**src/rtl/axi_hs_pkg.sv**
```systemverilog
// Shared constants, types and helpers for the valid/ready stream receiver.
// Imported by the FIFO and by the receiver top.
package axi_hs_pkg;

    localparam int DATA_W_DEF = 32;

    typedef enum logic [0:0] {
        SEQ_IDLE  = 1'b0,
        SEQ_TRACK = 1'b1
    } seq_state_e;

    // Bits needed to index 'value' entries (value >= 2).
    function automatic int clog2(input int value);
        int bits;
        bits = 0;
        for (int i = 0; i < 31; i++) begin
            if (((value - 1) >> i) != 0) begin
                bits = i + 1;
            end else begin
                bits = bits;
            end
        end
        return bits;
    endfunction

endpackage

```
**src/rtl/hs_sync_fifo.sv**
```systemverilog
// Small synchronous FIFO with registered pointers/occupancy and an unregistered head read.
// Storage is intentionally not reset; only pointers and occupancy are.
module hs_sync_fifo
    import axi_hs_pkg::*;
#(
    parameter int DATA_W = DATA_W_DEF,
    parameter int DEPTH  = 4,
    localparam int PTR_W = clog2(DEPTH)
) (
    input  logic              clk,
    input  logic              rst,
    input  logic              push,
    input  logic [DATA_W-1:0] wdata,
    input  logic              pop,
    output logic [DATA_W-1:0] head,
    output logic              full,
    output logic              empty,
    output logic [PTR_W:0]    count
);

    logic [DATA_W-1:0] mem_r [DEPTH];
    logic [PTR_W-1:0]  wr_ptr_r;
    logic [PTR_W-1:0]  rd_ptr_r;
    logic [PTR_W:0]    count_r;
    logic              push_ok_s;
    logic              pop_ok_s;

    // Qualify requests against current occupancy.
    always_comb begin
        push_ok_s = push && (count_r != (PTR_W + 1)'(DEPTH));
        pop_ok_s  = pop && (count_r != (PTR_W + 1)'(0));
    end

    // Storage write; contents survive reset and are masked by the occupancy.
    always_ff @(posedge clk) begin
        if (push_ok_s) begin
            mem_r[wr_ptr_r] <= wdata;
        end
    end

    // Pointer and occupancy bookkeeping; pointers wrap naturally.
    always_ff @(posedge clk) begin
        if (rst) begin
            wr_ptr_r <= PTR_W'(0);
            rd_ptr_r <= PTR_W'(0);
            count_r  <= (PTR_W + 1)'(0);
        end else begin
            if (push_ok_s) begin
                wr_ptr_r <= wr_ptr_r + PTR_W'(1);
            end
            if (pop_ok_s) begin
                rd_ptr_r <= rd_ptr_r + PTR_W'(1);
            end
            case ({push_ok_s, pop_ok_s})
                2'b10:   count_r <= count_r + (PTR_W + 1)'(1);
                2'b01:   count_r <= count_r - (PTR_W + 1)'(1);
                default: count_r <= count_r;
            endcase
        end
    end

    assign head  = mem_r[rd_ptr_r];
    assign full  = (count_r == (PTR_W + 1)'(DEPTH));
    assign empty = (count_r == (PTR_W + 1)'(0));
    assign count = count_r;

endmodule

```
**src/rtl/axi_stream_rx.sv**
```systemverilog
// Receiving end of the valid/ready stream: buffers accepted words, applies backpressure,
// and checks that accepted words form a +1 sequence while counting beats and errors.
module axi_stream_rx
    import axi_hs_pkg::*;
#(
    parameter int DATA_W = DATA_W_DEF,
    parameter int DEPTH  = 4,
    parameter int ERR_W  = 16,
    localparam int PTR_W = clog2(DEPTH)
) (
    input  logic              clk,
    input  logic              rst,
    input  logic [DATA_W-1:0] data,
    input  logic              valid,
    output logic              ready,
    input  logic              stall,
    output logic [DATA_W-1:0] out_data,
    output logic              out_valid,
    input  logic              out_ready,
    output logic [31:0]       beat_count,
    output logic              seq_err,
    output logic [ERR_W-1:0]  err_count
);

    logic              full_s;
    logic              empty_s;
    logic [PTR_W:0]    fifo_count_s;
    logic              accept_s;
    logic              pop_s;
    seq_state_e        state_r;
    logic [DATA_W-1:0] expected_r;
    logic              seq_err_r;
    logic [31:0]       beat_count_r;
    logic [ERR_W-1:0]  err_count_r;

    // Ready depends only on registered occupancy and stall, never on valid/out_ready.
    always_comb begin
        ready    = !full_s && !stall;
        accept_s = valid && ready && !rst;
        pop_s    = out_ready && !empty_s;
    end

    hs_sync_fifo #(
        .DATA_W (DATA_W),
        .DEPTH  (DEPTH)
    ) u_fifo (
        .clk   (clk),
        .rst   (rst),
        .push  (accept_s),
        .wdata (data),
        .pop   (pop_s),
        .head  (out_data),
        .full  (full_s),
        .empty (empty_s),
        .count (fifo_count_s)
    );

    assign out_valid = (fifo_count_s != (PTR_W + 1)'(0));

    // Sequence checker; every accepted beat resyncs the expected word to data+1.
    always_ff @(posedge clk) begin
        if (rst) begin
            state_r      <= SEQ_IDLE;
            expected_r   <= DATA_W'(0);
            seq_err_r    <= 1'b0;
            beat_count_r <= 32'd0;
            err_count_r  <= ERR_W'(0);
        end else if (accept_s) begin
            beat_count_r <= beat_count_r + 32'd1;
            expected_r   <= data + DATA_W'(1);
            case (state_r)
                SEQ_IDLE: begin
                    state_r   <= SEQ_TRACK;
                    seq_err_r <= 1'b0;
                end
                SEQ_TRACK: begin
                    state_r <= SEQ_TRACK;
                    if (data != expected_r) begin
                        seq_err_r <= 1'b1;
                        if (err_count_r != {ERR_W{1'b1}}) begin
                            err_count_r <= err_count_r + ERR_W'(1);
                        end
                    end else begin
                        seq_err_r <= 1'b0;
                    end
                end
                default: begin
                    state_r   <= SEQ_IDLE;
                    seq_err_r <= 1'b0;
                end
            endcase
        end else begin
            seq_err_r <= 1'b0;
        end
    end

    assign seq_err    = seq_err_r;
    assign beat_count = beat_count_r;
    assign err_count  = err_count_r;

endmodule

```
**config.mk**
```make
export PLATFORM = asap7
export DESIGN_NAME = axi_stream_rx
export DESIGN_NICKNAME = d
export VERILOG_FILES = /design/src/rtl/axi_hs_pkg.sv /design/src/rtl/hs_sync_fifo.sv /design/src/rtl/axi_stream_rx.sv
export SDC_FILE = /design/constraint.sdc
export NUM_CORES = 1
export LEC_CHECK = 0
export BUFFER_PORTS_ARGS = -buffer_cell BUFx2_ASAP7_75t_R
export CAP_MARGIN = 20
export CORE_MARGIN = 0.75
export CORE_UTILIZATION = 45
export CORNER = TC
export CTS_CLUSTER_DIAMETER = 25
export DETAILED_ROUTE_END_ITERATION = 16
export GPL_TIMING_DRIVEN = 0
export PLACE_DENSITY = 0.76
export SETUP_SLACK_MARGIN = 30.0
export SYNTH_ARGS = -nofsm -noshare
export SYNTH_HDL_FRONTEND = slang
export SYNTH_SLANG_ARGS = --single-unit
```
**constraint.sdc**
```tcl
# times in ps, capacitances in fF
create_clock -name clk -period 380 [get_ports clk]
set_clock_uncertainty 20 [all_clocks]
set_input_delay 0 -clock clk [delete_from_list [all_inputs] [get_ports clk]]
set_output_delay 0 -clock clk [all_outputs]
set_load 2 [all_outputs]
```
---- Word-level counts from Yosys, hierarchy flattened ----
Memories as Yosys holds them, arrays and structs flattened. A register that Yosys moved wholly into a read port is not among the register bits.
Index checks and enable logic that the tools add are counted.
word-level totals
  memories kept ........................... 1
  word-level logic and storage cells ...... 46
  flip-flop bits (word level) ............. 89
  output and inout port bits .............. 83
  bits in writable memories ............... 128
  input bits .............................. 37
memory list
  memory        words  bits a word  read ports  clocked after memory_dff  wr ports  RTL line            text
  u_fifo.mem_r  4      32           1           1                         1         hs_sync_fifo.sv:21  logic [DATA_W-1:0] mem_r [DEPTH];
cells by class
  reduce and logical (&&, ||, !) cells .... 15
  bitwise operators ....................... 2
  add/subtract/negate cells ............... 7
  muxes and demuxes ....................... 7
  equality and inequality tests ........... 6
operators by type and width
  operator                                                             number
  32-bit by 1-bit adder with 32-bit output (second input constant)     2
  32-bit != test                                                       1
  16-bit by 1-bit adder with 16-bit output (second input constant)     1
  16-bit != test (second input constant)                               1
  1-bit logical AND                                                    6
  3-bit one-hot mux with 2 select lines                                1
  2-bit by 1-bit adder with 2-bit output (second input constant)       2
  1-bit zero test                                                      4
  2-bit two-way mux                                                    2
  4-bit AND reduction                                                  1
  3-bit by 1-bit adder with 3-bit output (second input constant)       1
  3-bit == test (second input constant)                                1
  3-bit zero test                                                      1
  1-bit two-way mux                                                    3
  3-bit != test (second input constant)                                1
  3-bit nonzero test                                                   1
  3-bit by 1-bit subtractor with 3-bit output (second input constant)  1
  2-bit by 1-bit == test with 1-bit output (second input constant)     1
  2-bit == test (second input constant)                                1
  1-bit NOT                                                            2
  1-bit one-hot mux with 2 select lines                                1
  2-bit nonzero test                                                   1
  2-bit OR reduction                                                   1

---- Depth between registers and ports, before layout ----
Gate-level depths: netlist (run 1).
  word-level depth ........................ 8
  mapped depth ............................ 11
  gate-level depth less buffers ........... 6

---- Cells and area by module ----
A second synthesis (run 1) with hierarchy kept.
second synthesis, totals
  cells, all modules ...................... 1274
  area, all modules ....................... 161.678 sq um
by module, submodules not included
  module         area each (sq um)  seq. area each (sq um)  cells an instance  instances
  hs_sync_fifo   92.962             39.949                  751                1
  axi_stream_rx  68.716             23.911                  523                1

---- Least setup slack after synthesis (run 1) ----
Ideal clock, no wire load.
  path type ............................... flip-flop to flip-flop
  start ................................... register beat_count_r[6] (netlist: beat_count[6])
  end ..................................... register beat_count_r[21] (netlist: beat_count[21])
  path buffers ............................ 1
  data arrival time ....................... 298.6 ps
  path slack .............................. 44.3 ps
  cell stages (with the launch flop) ...... 8
  required time ........................... 342.9 ps
  period minus slack after synthesis ...... 335.7 ps
  cell sequence ........................... DFFHQNx1 OR4x1 OR3x2 OR3x1 BUFx6f OR3x1 XNOR2x1 AND2x2
between the ends
  longest elaborated chain between the ends .. 1
RTL lines
  item                                      RTL line             text
  start: declaration                        axi_stream_rx.sv:33  logic [31:0] beat_count_r;
  start signal: assignment                  axi_stream_rx.sv:69  beat_count_r <= beat_count_r + 32'd1;
  32-bit by 1-bit adder with 32-bit output  axi_stream_rx.sv:69
No other way between the ends.
A chain may end at the register's enable or synchronous reset.

---- Final worst setup path (run 1) ----
  start ................................... register beat_count_r[7] (netlist: beat_count[7])
  end ..................................... register beat_count_r[28] (netlist: beat_count[28])
The elaborated chain is that of the path after synthesis.

==> results.cfg, run 1 <==
[routing]
wirelength_mm = 3.60
viasPerCell = 7.02
wl_per_cell_um = 2.10
route.detailed.drc = 0
dr.pass1.iters = 6
ant_nets = 0
drtIter0Drc = 265
via_count = 12043

[hold_path]
min_delay_path_depth = 7
hold_class = in2reg
holdCritStartpoint = data[2]
holdPathEnd = u_fifo.mem_r[0][2]

[timing]
max_freq_mhz = 2900
hold_ws_ps = 2.51
fin_crit_ps = 345
rsz0062_at_grt = yes
fin_ws_ps = 35.5
max_slew.worst_pin.slew_ps = 72.6
finalMaxSlewViolations = 0
final.setup.tns_ps = 0
final_hold_viol_count = 0
slew_headroom_pct = 77.3
timing.final.crit_share_pct = 90.7
setup_viol = 0

[synth]
syn-num-nets = 1281
synth_area_per_cell_um2 = 0.128
syn-cell-area_um2 = 160
yosys_warnings = 1
yosysTopAreaCell = DFFHQNx1
synthCells = 1244
yosysSeqAreaShare_pct = 40.0
synth_seq_cells = 219
synthTopCellsByArea = DFFHQNx1 40%, AO21x1 12%, NOR2x1 9.2%
post_synth_num_cell_types = 32
synth_top_area_share_pct = 40.0

[power]
power.leakage_nw = 180
p_per_area_mw_per_mm2 = 10200
ir_drop_v = 0.00293

[place]
portBuffers = 98
gp_congestion = 0.560
place_inst = 1480
preCtsSetupSlack_ps = 21.5
hpwl_mm = 2.36

[critical_path]
criticalPathCategory = reg2reg
r2r_end = beat_count[28]
cp_max_fo = 10
reg2reg_setup_slack_ps = 35
cp.required_ps = 445
rr_startpoint = beat_count[7]
end_kind = flip-flop
crit_arrival_ps = 409
rr_worst_depth = 7
worst_setup_path_start_kind = flip-flop

[floorplanning]
die_area_um2 = 414
fp-row-count = 69
initial_utilization_pct = 45.6
ios = 120
core_um2 = 350
die_h_um = 20.3
dieWidth_um = 20.3

[clock_network]
cts_root_buf = BUFx4
htreeDepth = 1
cts.clk_slew.worst_paths_ps = 16
clockBufferDepth = 3
cts_tree = built
cts_sinks = 219
cts_made_buffers = 26
clock_latency_ps = 99

[global_routing]
grt_max_degree = 13
grt.overflow.total = 0
grt_pass1_wl_mm = 5.58
grtUsageTotal_pct = 10.4
grt_pass1_vias = 11057

[cells_and_area]
antenna_cells = 0
drive_gt1_share_pct = 37.8
syn_to_final_growth_pct = 20.4
stdcell_count = 1715
fin_nets = 1596

[outcome]
status = finished, final reports clean

[run]
cap_violations = 0
## power breakdown
group          switching [mW]  internal (mW)
registers              0.0655          0.818
logic                   0.230          0.301
clock network           0.245          0.308
## worst max-delay path: stages, from the launching register on
cell	delay [ps]
DFFHQNx1	63
OR4x1	51
OR3x2	49
OR3x2	50
BUFx6f	27
OR3x1	35
XNOR2x1	13
AND2x2	21
## cells in the mapped netlist
master    number
OA211x2       41
OR5x1          9
AND3x1        40
OA21x2        13
INVx1        125
AO21x1       214
XOR2x1         1
BUFx4f         6
NAND2x1       55
AOI21x1        5
AND5x1         5
AND4x1        14
BUFx2         58
AO32x1         1
AND2x2        40
OR2x2          3
OR3x2          2
OAI21x1       26
XOR2x2        13
NOR2x1       168
OR3x1         40
AOI211x1       2
NAND3x1        4
XNOR2x2       48
OR4x1         28
XNOR2x1       27
BUFx3         16
NOR3x1         2
AND5x2         2
AO31x2         1
DFFHQNx1     219
BUFx6f        16
## worst max-delay path by stage
stage | end | startpoint
3_3_place_gp | beat_count[29] | beat_count[6]
2_1_floorplan | beat_count[21] | beat_count[6]
5_1_grt | out_data[16] | flip-flop
6_report | beat_count[28] | beat_count[7]
3_5_place_dp | beat_count[28] | beat_count[6]
4_1_cts | err_count[7] | expected_r[12]
## cell families (layout without fill, tap and decap cells)
kind of cell              count (synthesis)  after routing  share of synthesized area (%)
DFF                                     219            219                           40.0
buffers and inverters                   221            554                           8.84
AOI/OAI and AO/OA                       303            303                           18.2
and+or+nand+nor                         412            412                           23.7
xor gates and xnor gates                 89             89                           9.19
## cells in the final DEF, fill, tap and decap left out, types with 5 or more instances in the layout
cell / instances
BUFx2: 330
DFFHQNx1: 218
AO21x1: 214
NOR2x1: 168
INVx1: 124
NAND2x1: 55
XNOR2x2: 48
OA211x2: 41
AND2x2: 40
AND3x1: 40
OR3x1: 39
BUFx3: 33
OR4x1: 28
XNOR2x1: 27
OAI21x1: 26
BUFx8: 24
BUFx6f: 17
BUFx4f: 16
AND4x1: 14
OA21x2: 13
XOR2x2: 13
OR5x1: 9
AND5x1: 5
AOI21x1: 5
## layout make-up
cell class                      count  area (µm²)
Fill cell                        1702         158
Multi-Input combinational cell    804        81.9
Sequential cell                   219        63.9
Timing Repair Buffer              287        21.1
Buffer                             96        9.51
Clock buffer                       45        6.43
Inverter                          125        5.48
Tap cell                          138        4.02
Clock inverter                      1      0.0729
## repair_timing
action,in CTS,in global routing
endpoints found under the setup margin,44,98
resized for setup,12,18
hold buffers,179,0
hold endpoints to repair,200,0
pin swaps,0,2
cloned,0,1
setup buffers,2,7
## per-layer routing
metal | track usage [%] | vias up | wire, µm
M3 | 22.3 | 707 | 1810
M6 | 0 | 0 | 0
M4 | 2.49 | 95 | 375
M1 | - | 4677 | -
M2 | 24.0 | 6564 | 1330
M5 | 1.51 | 0 | 84
M7 | 0 | - | 0
## state kept, by name (all words and copies together) (netlist names), named ones only
| register | count |
|---|---|
| state_r | 1 |
| u_fifo.rd_ptr_r | 2 |
| u_fifo.count | 3 |
| beat_count | 32 |
| u_fifo.mem_r | 128 |
| err_count | 16 |
| seq_err | 1 |
| expected_r | 32 |
| u_fifo.wr_ptr_r | 2 |
## per-stage QoR
step | area, µm² | utilization, % | total power, mW
after CTS | 191 | 54.5 | 1.96
after global placement | 171 | 48.8 | 1.39
after detailed placement | 171 | 48.8 | 1.39
after floorplan | 160 | - | 1.29
final | 192 | 54.9 | 1.97
after global routing | 192 | 54.9 | 2.02
No activity file was read; power rests on OpenSTA's default activity.
==> run 2: changes to the inputs <==
- PLACE_DENSITY: 0.76 -> default
- PLACE_DENSITY_LB_ADDON: default -> 0.08
==> results.cfg, run 2 (same netlist as run 1, synthesis figures left out) <==
[outcome]
status = finished, final reports clean

[timing]
finalMaxSlewViolations = 0
timing.final.crit_share_pct = 90.5
final_hold_viol_count = 0
rsz0062_at_grt = yes
final.setup.tns_ps = 0
max_freq_mhz = 2910
slew_headroom_pct = 77.0
fin_crit_ps = 344
setup_viol = 0
fin_ws_ps = 36.1
max_slew.worst_pin.slew_ps = 73.5

[cells_and_area]
fin_util_pct = 55.8
syn_to_final_growth_pct = 22.3
layout_commonest_cell = BUFx2
largest_register = u_fifo.mem_r
drive_gt1_share_pct = 38.8
antenna_cells = 0
layout_common_cells = 343 x BUFx2, 218 x DFFHQNx1, 214 x AO21x1
nFillCells = 1972
fin_nets = 1620
largest_register_ffs = 128

[clock_network]
clock_latency_ps = 100
clockBufferDepth = 3
cts_tree = built
cts_sinks = 219
cts.clk_slew.worst_paths_ps = 16
cts_root_buf = BUFx4
cts_made_buffers = 28
htreeDepth = 1

[power]
ir_drop_v = 0.00286
p_per_area_mw_per_mm2 = 10400
power.leakage_nw = 185

[place]
preCtsSetupSlack_ps = 20.8
gp_congestion = 0.568
portBuffers = 98
hpwl_mm = 2.42

[routing]
route.detailed.drc = 0
wirelength_mm = 3.87
ant_nets = 0
wl_per_cell_um = 2.22
dr.pass1.iters = 4
viasPerCell = 6.92
drtIter0Drc = 238
via_count = 12061

[critical_path]
rr_worst_depth = 10
endpoint = u_fifo.mem_r[3][4]
rr_startpoint = u_fifo.count[0]
r2r_end = u_fifo.mem_r[3][4]
crit_start = u_fifo.count[0]
cp.required_ps = 452
criticalPathCategory = reg2reg
worst_setup_path_start_kind = flip-flop
reg2reg_setup_slack_ps = 36
cp_max_fo = 10
end_kind = flip-flop
crit_arrival_ps = 416

[global_routing]
grt_max_degree = 14
grt_pass1_vias = 11090
grt_pass1_wl_mm = 5.87
grt.overflow.total = 0
grtUsageTotal_pct = 11.2

[floorplanning]
dieWidth_um = 20.3
fp-row-count = 69
die_h_um = 20.3
initial_utilization_pct = 45.6
ios = 120
core_um2 = 350
die_area_um2 = 414

[hold_path]
hold_class = in2reg

[run]
cap_violations = 0
[run 2: worst max-delay path, stage by stage (launching register included)]
cell and delay, ps:
DFFHQNx1 53, BUFx6f 25, NAND2x1 13, OA21x2 25, BUFx6f 19, AND2x2 24, AND3x1 25, BUFx2 41
BUFx3 43, NOR2x1 16, AO21x1 23
[run 2: final cells by class]
cell class	count	area [µm²]	area share, %
Buffer	96	9.96	5.10
Clock inverter	1	0.0729	0.0373
Sequential cell	219	63.9	32.7
Multi-Input combinational cell	804	81.8	41.9
Tap cell	138	4.02	2.06
Clock buffer	50	7.39	3.78
Inverter	125	5.48	2.81
Timing Repair Buffer	309	22.7	11.6
[run 2: repair_timing]
item | CTS | global route
setup buffers | 4 | 8
endpoints found under the hold margin | 195 | 4
setup endpoints to repair | 56 | 119
gates resized for setup | 12 | 31
hold buffers | 193 | 3
pin swaps | 0 | 3
gates cloned | 0 | 3
[run 2: worst min path at each step]
stage                                     end  cells after the start  startpoint  slack, ps
after floorplan           u_fifo.mem_r[0][27]                      1    data[27]        -12
after global placement    u_fifo.mem_r[0][23]                      2    data[23]          9
after detailed placement  u_fifo.mem_r[0][23]                      2    data[23]          9
after CTS                 u_fifo.mem_r[2][15]                      7    data[15]       0.05
after global routing          u_fifo.count[1]                      8       stall     0.0005
final                      u_fifo.mem_r[1][1]                      7     data[1]          3
[run 2: metrics by stage]
| step | instance area [µm²] | hold slack, ps | power (mW) | cells |
|---|---|---|---|---|
| after global routing | 195 | 0.000486 | 2.10 | 1742 |
| after floorplan | 160 | -11.8 | 1.29 | 1244 |
| after detailed placement | 171 | 8.92 | 1.40 | 1480 |
| final | 195 | 3.39 | 2.04 | 1742 |
| after CTS | 193 | 0.0459 | 2.04 | 1728 |
| after global placement | 171 | 8.73 | 1.40 | 1480 |
[run 2: metal layers]
metal | vias to the layer above | part of all wire (%) | routed length [µm] | GRT usage, %
M1 | 4733 | - | - | -
M3 | 568 | 49 | 1900 | 23.2
M7 | - | 0 | 0 | 0
M4 | 111 | 6.6 | 257 | 2.00
M6 | 0 | 0 | 0 | 0
M5 | 0 | 2.6 | 100 | 1.94
M2 | 6649 | 42 | 1610 | 27.1
[run 2: where the power goes]
group	switching [mW]	internal, mW	leakage, nW	total [mW]
registers	0.0646	0.819	48.5	0.883
clock network	0.259	0.357	9.78	0.615
logic	0.232	0.306	127	0.538
total	0.555	1.48	185	2.04
==> run 3: changes to the inputs <==
- RECOVER_POWER: default -> 50
==> results.cfg, run 3 (same netlist as run 1, synthesis figures left out) <==
[outcome]
status = finished, final reports clean

[timing]
setup_viol = 0
max_slew.worst_pin.slew_ps = 74.7
final.setup.tns_ps = 0
fin_crit_ps = 357
finalMaxSlewViolations = 0
max_freq_mhz = 2800
hold_ws_ps = 3.46
rsz0062_at_grt = yes
fin_ws_ps = 22.5
timing.final.crit_share_pct = 94.1
slew_headroom_pct = 76.7
final_hold_viol_count = 0

[place]
preCtsSetupSlack_ps = 20.8
place_inst = 1480
portBuffers = 98
dpl_cell_area_um2 = 171
hpwl_mm = 2.42
gp_congestion = 0.568

[floorplanning]
ios = 120
die_h_um = 20.3
core_um2 = 350
initial_utilization_pct = 45.6
fp-row-count = 69
die_area_um2 = 414
dieWidth_um = 20.3

[routing]
wirelength_mm = 3.87
ant_nets = 0
dr.pass1.iters = 4
via_count = 12030
viasPerCell = 6.91
drtIter0Drc = 238
wl_per_cell_um = 2.22
route.detailed.drc = 0

[power]
ir_drop_v = 0.00286
p_total_mw = 2.03
pwr-share-clk_pct = 30.2
p_int_mw = 1.48
pwr-share-seq_pct = 43.4
p_per_area_mw_per_mm2 = 10400
swShare_pct = 27.2
combPwrFrac_pct = 26.3
power.leakage_nw = 184
p_sw_uw = 554

[clock_network]
clock_latency_ps = 100
cts_tree = built
clockBufferDepth = 3
htreeDepth = 1
cts_sinks = 219
cts_made_buffers = 28
cts_root_buf = BUFx4
cts.clk_slew.worst_paths_ps = 16

[critical_path]
criticalPathCategory = reg2reg
end_kind = flip-flop
crit_arrival_ps = 421
cp.required_ps = 444
worst_setup_path_start_kind = flip-flop
cp_max_fo = 10

[global_routing]
grt_pass1_vias = 11090
grt_pass1_wl_mm = 5.87
grt_max_degree = 14
grt.overflow.total = 0
grtUsageTotal_pct = 11.2

[cells_and_area]
largest_register = u_fifo.mem_r
stdcell_count = 1742
layout_commonest_cell = BUFx2
antenna_cells = 0
syn_to_final_growth_pct = 22.1
fin_nets = 1620
fin_util_pct = 55.7
drive_gt1_share_pct = 38.6
stdcell_area_um2 = 195
largest_register_ffs = 128
layout_common_cells = 350 x BUFx2, 218 x DFFHQNx1, 214 x AO21x1

[hold_path]
hold_class = in2reg

[run]
cap_violations = 0
[run 3: cell types whose count changed in the layout (fill, tap and decap cells not counted)]
cell    delta
AND3x2     -1
BUFx3      -5
BUFx2      +7
BUFx6f     -1
BUFx4f     -1
OR3x1      +3
OR3x2      -3
AND3x1     +1
[run 3: cell type report]
cell class | count | area (µm²)
Clock inverter | 1 | 0.0729
Sequential cell | 219 | 63.9
Timing Repair Buffer | 309 | 22.7
Buffer | 96 | 9.81
Tap cell | 138 | 4.02
Clock buffer | 50 | 7.39
Inverter | 125 | 5.48
Fill cell | 1971 | 155
Multi-Input combinational cell | 804 | 81.7
[run 3: worst max-delay path, stage by stage (launching register included)]
cell and delay (ps):
DFFHQNx1 48, BUFx2 33, NAND2x1 18, OA21x2 25
BUFx6f 19, AND2x2 24, BUFx6f 22, AND3x1 28
BUFx6f 26, BUFx2 42, AO21x1 26
[run 3: final timing paths]
path / slack, ps / end / cells after the start / startpoint
worst min-delay path: 3 / u_fifo.mem_r[1][1] / 7 / data[1]
worst max-delay path: 23 / u_fifo.mem_r[2][19] / 10 / u_fifo.count[0]
worst min register to register: 37 / err_count[4] / 1 / err_count[4]
worst max register to register: 23 / u_fifo.mem_r[2][19] / 10 / u_fifo.count[0]
[run 3: power groups by stage]
stage | combinational [mW] | clock [mW] | sequential (mW)
5_1_grt | 0.564 | 0.643 | 0.887
3_3_place_gp | 0.490 | 0 | 0.906
3_5_place_dp | 0.491 | 0 | 0.906
6_report | 0.536 | 0.615 | 0.883
2_1_floorplan | 0.387 | 0 | 0.900
4_1_cts | 0.535 | 0.618 | 0.883
[run 3: what timing repair did]
item / 4_1_cts / 5_1_grt
cloned: 0 / 3
setup endpoints to repair: 56 / 119
pin swaps: 0 / 3
hold buffers: 193 / 3
resized for setup: 12 / 31
endpoints found under the hold margin: 195 / 4
setup buffers: 4 / 8
[run 3: metal layers]
layer | up-vias | track usage, % | wire length [µm] | share of wire (%)
M1 | 4733 | - | - | -
M2 | 6615 | 27.1 | 1620 | 42
M3 | 570 | 23.2 | 1900 | 49
M4 | 112 | 2.00 | 251 | 6.5
M5 | 0 | 1.94 | 100 | 2.6
M6 | 0 | 0 | 0 | 0
M7 | - | 0 | 0 | 0
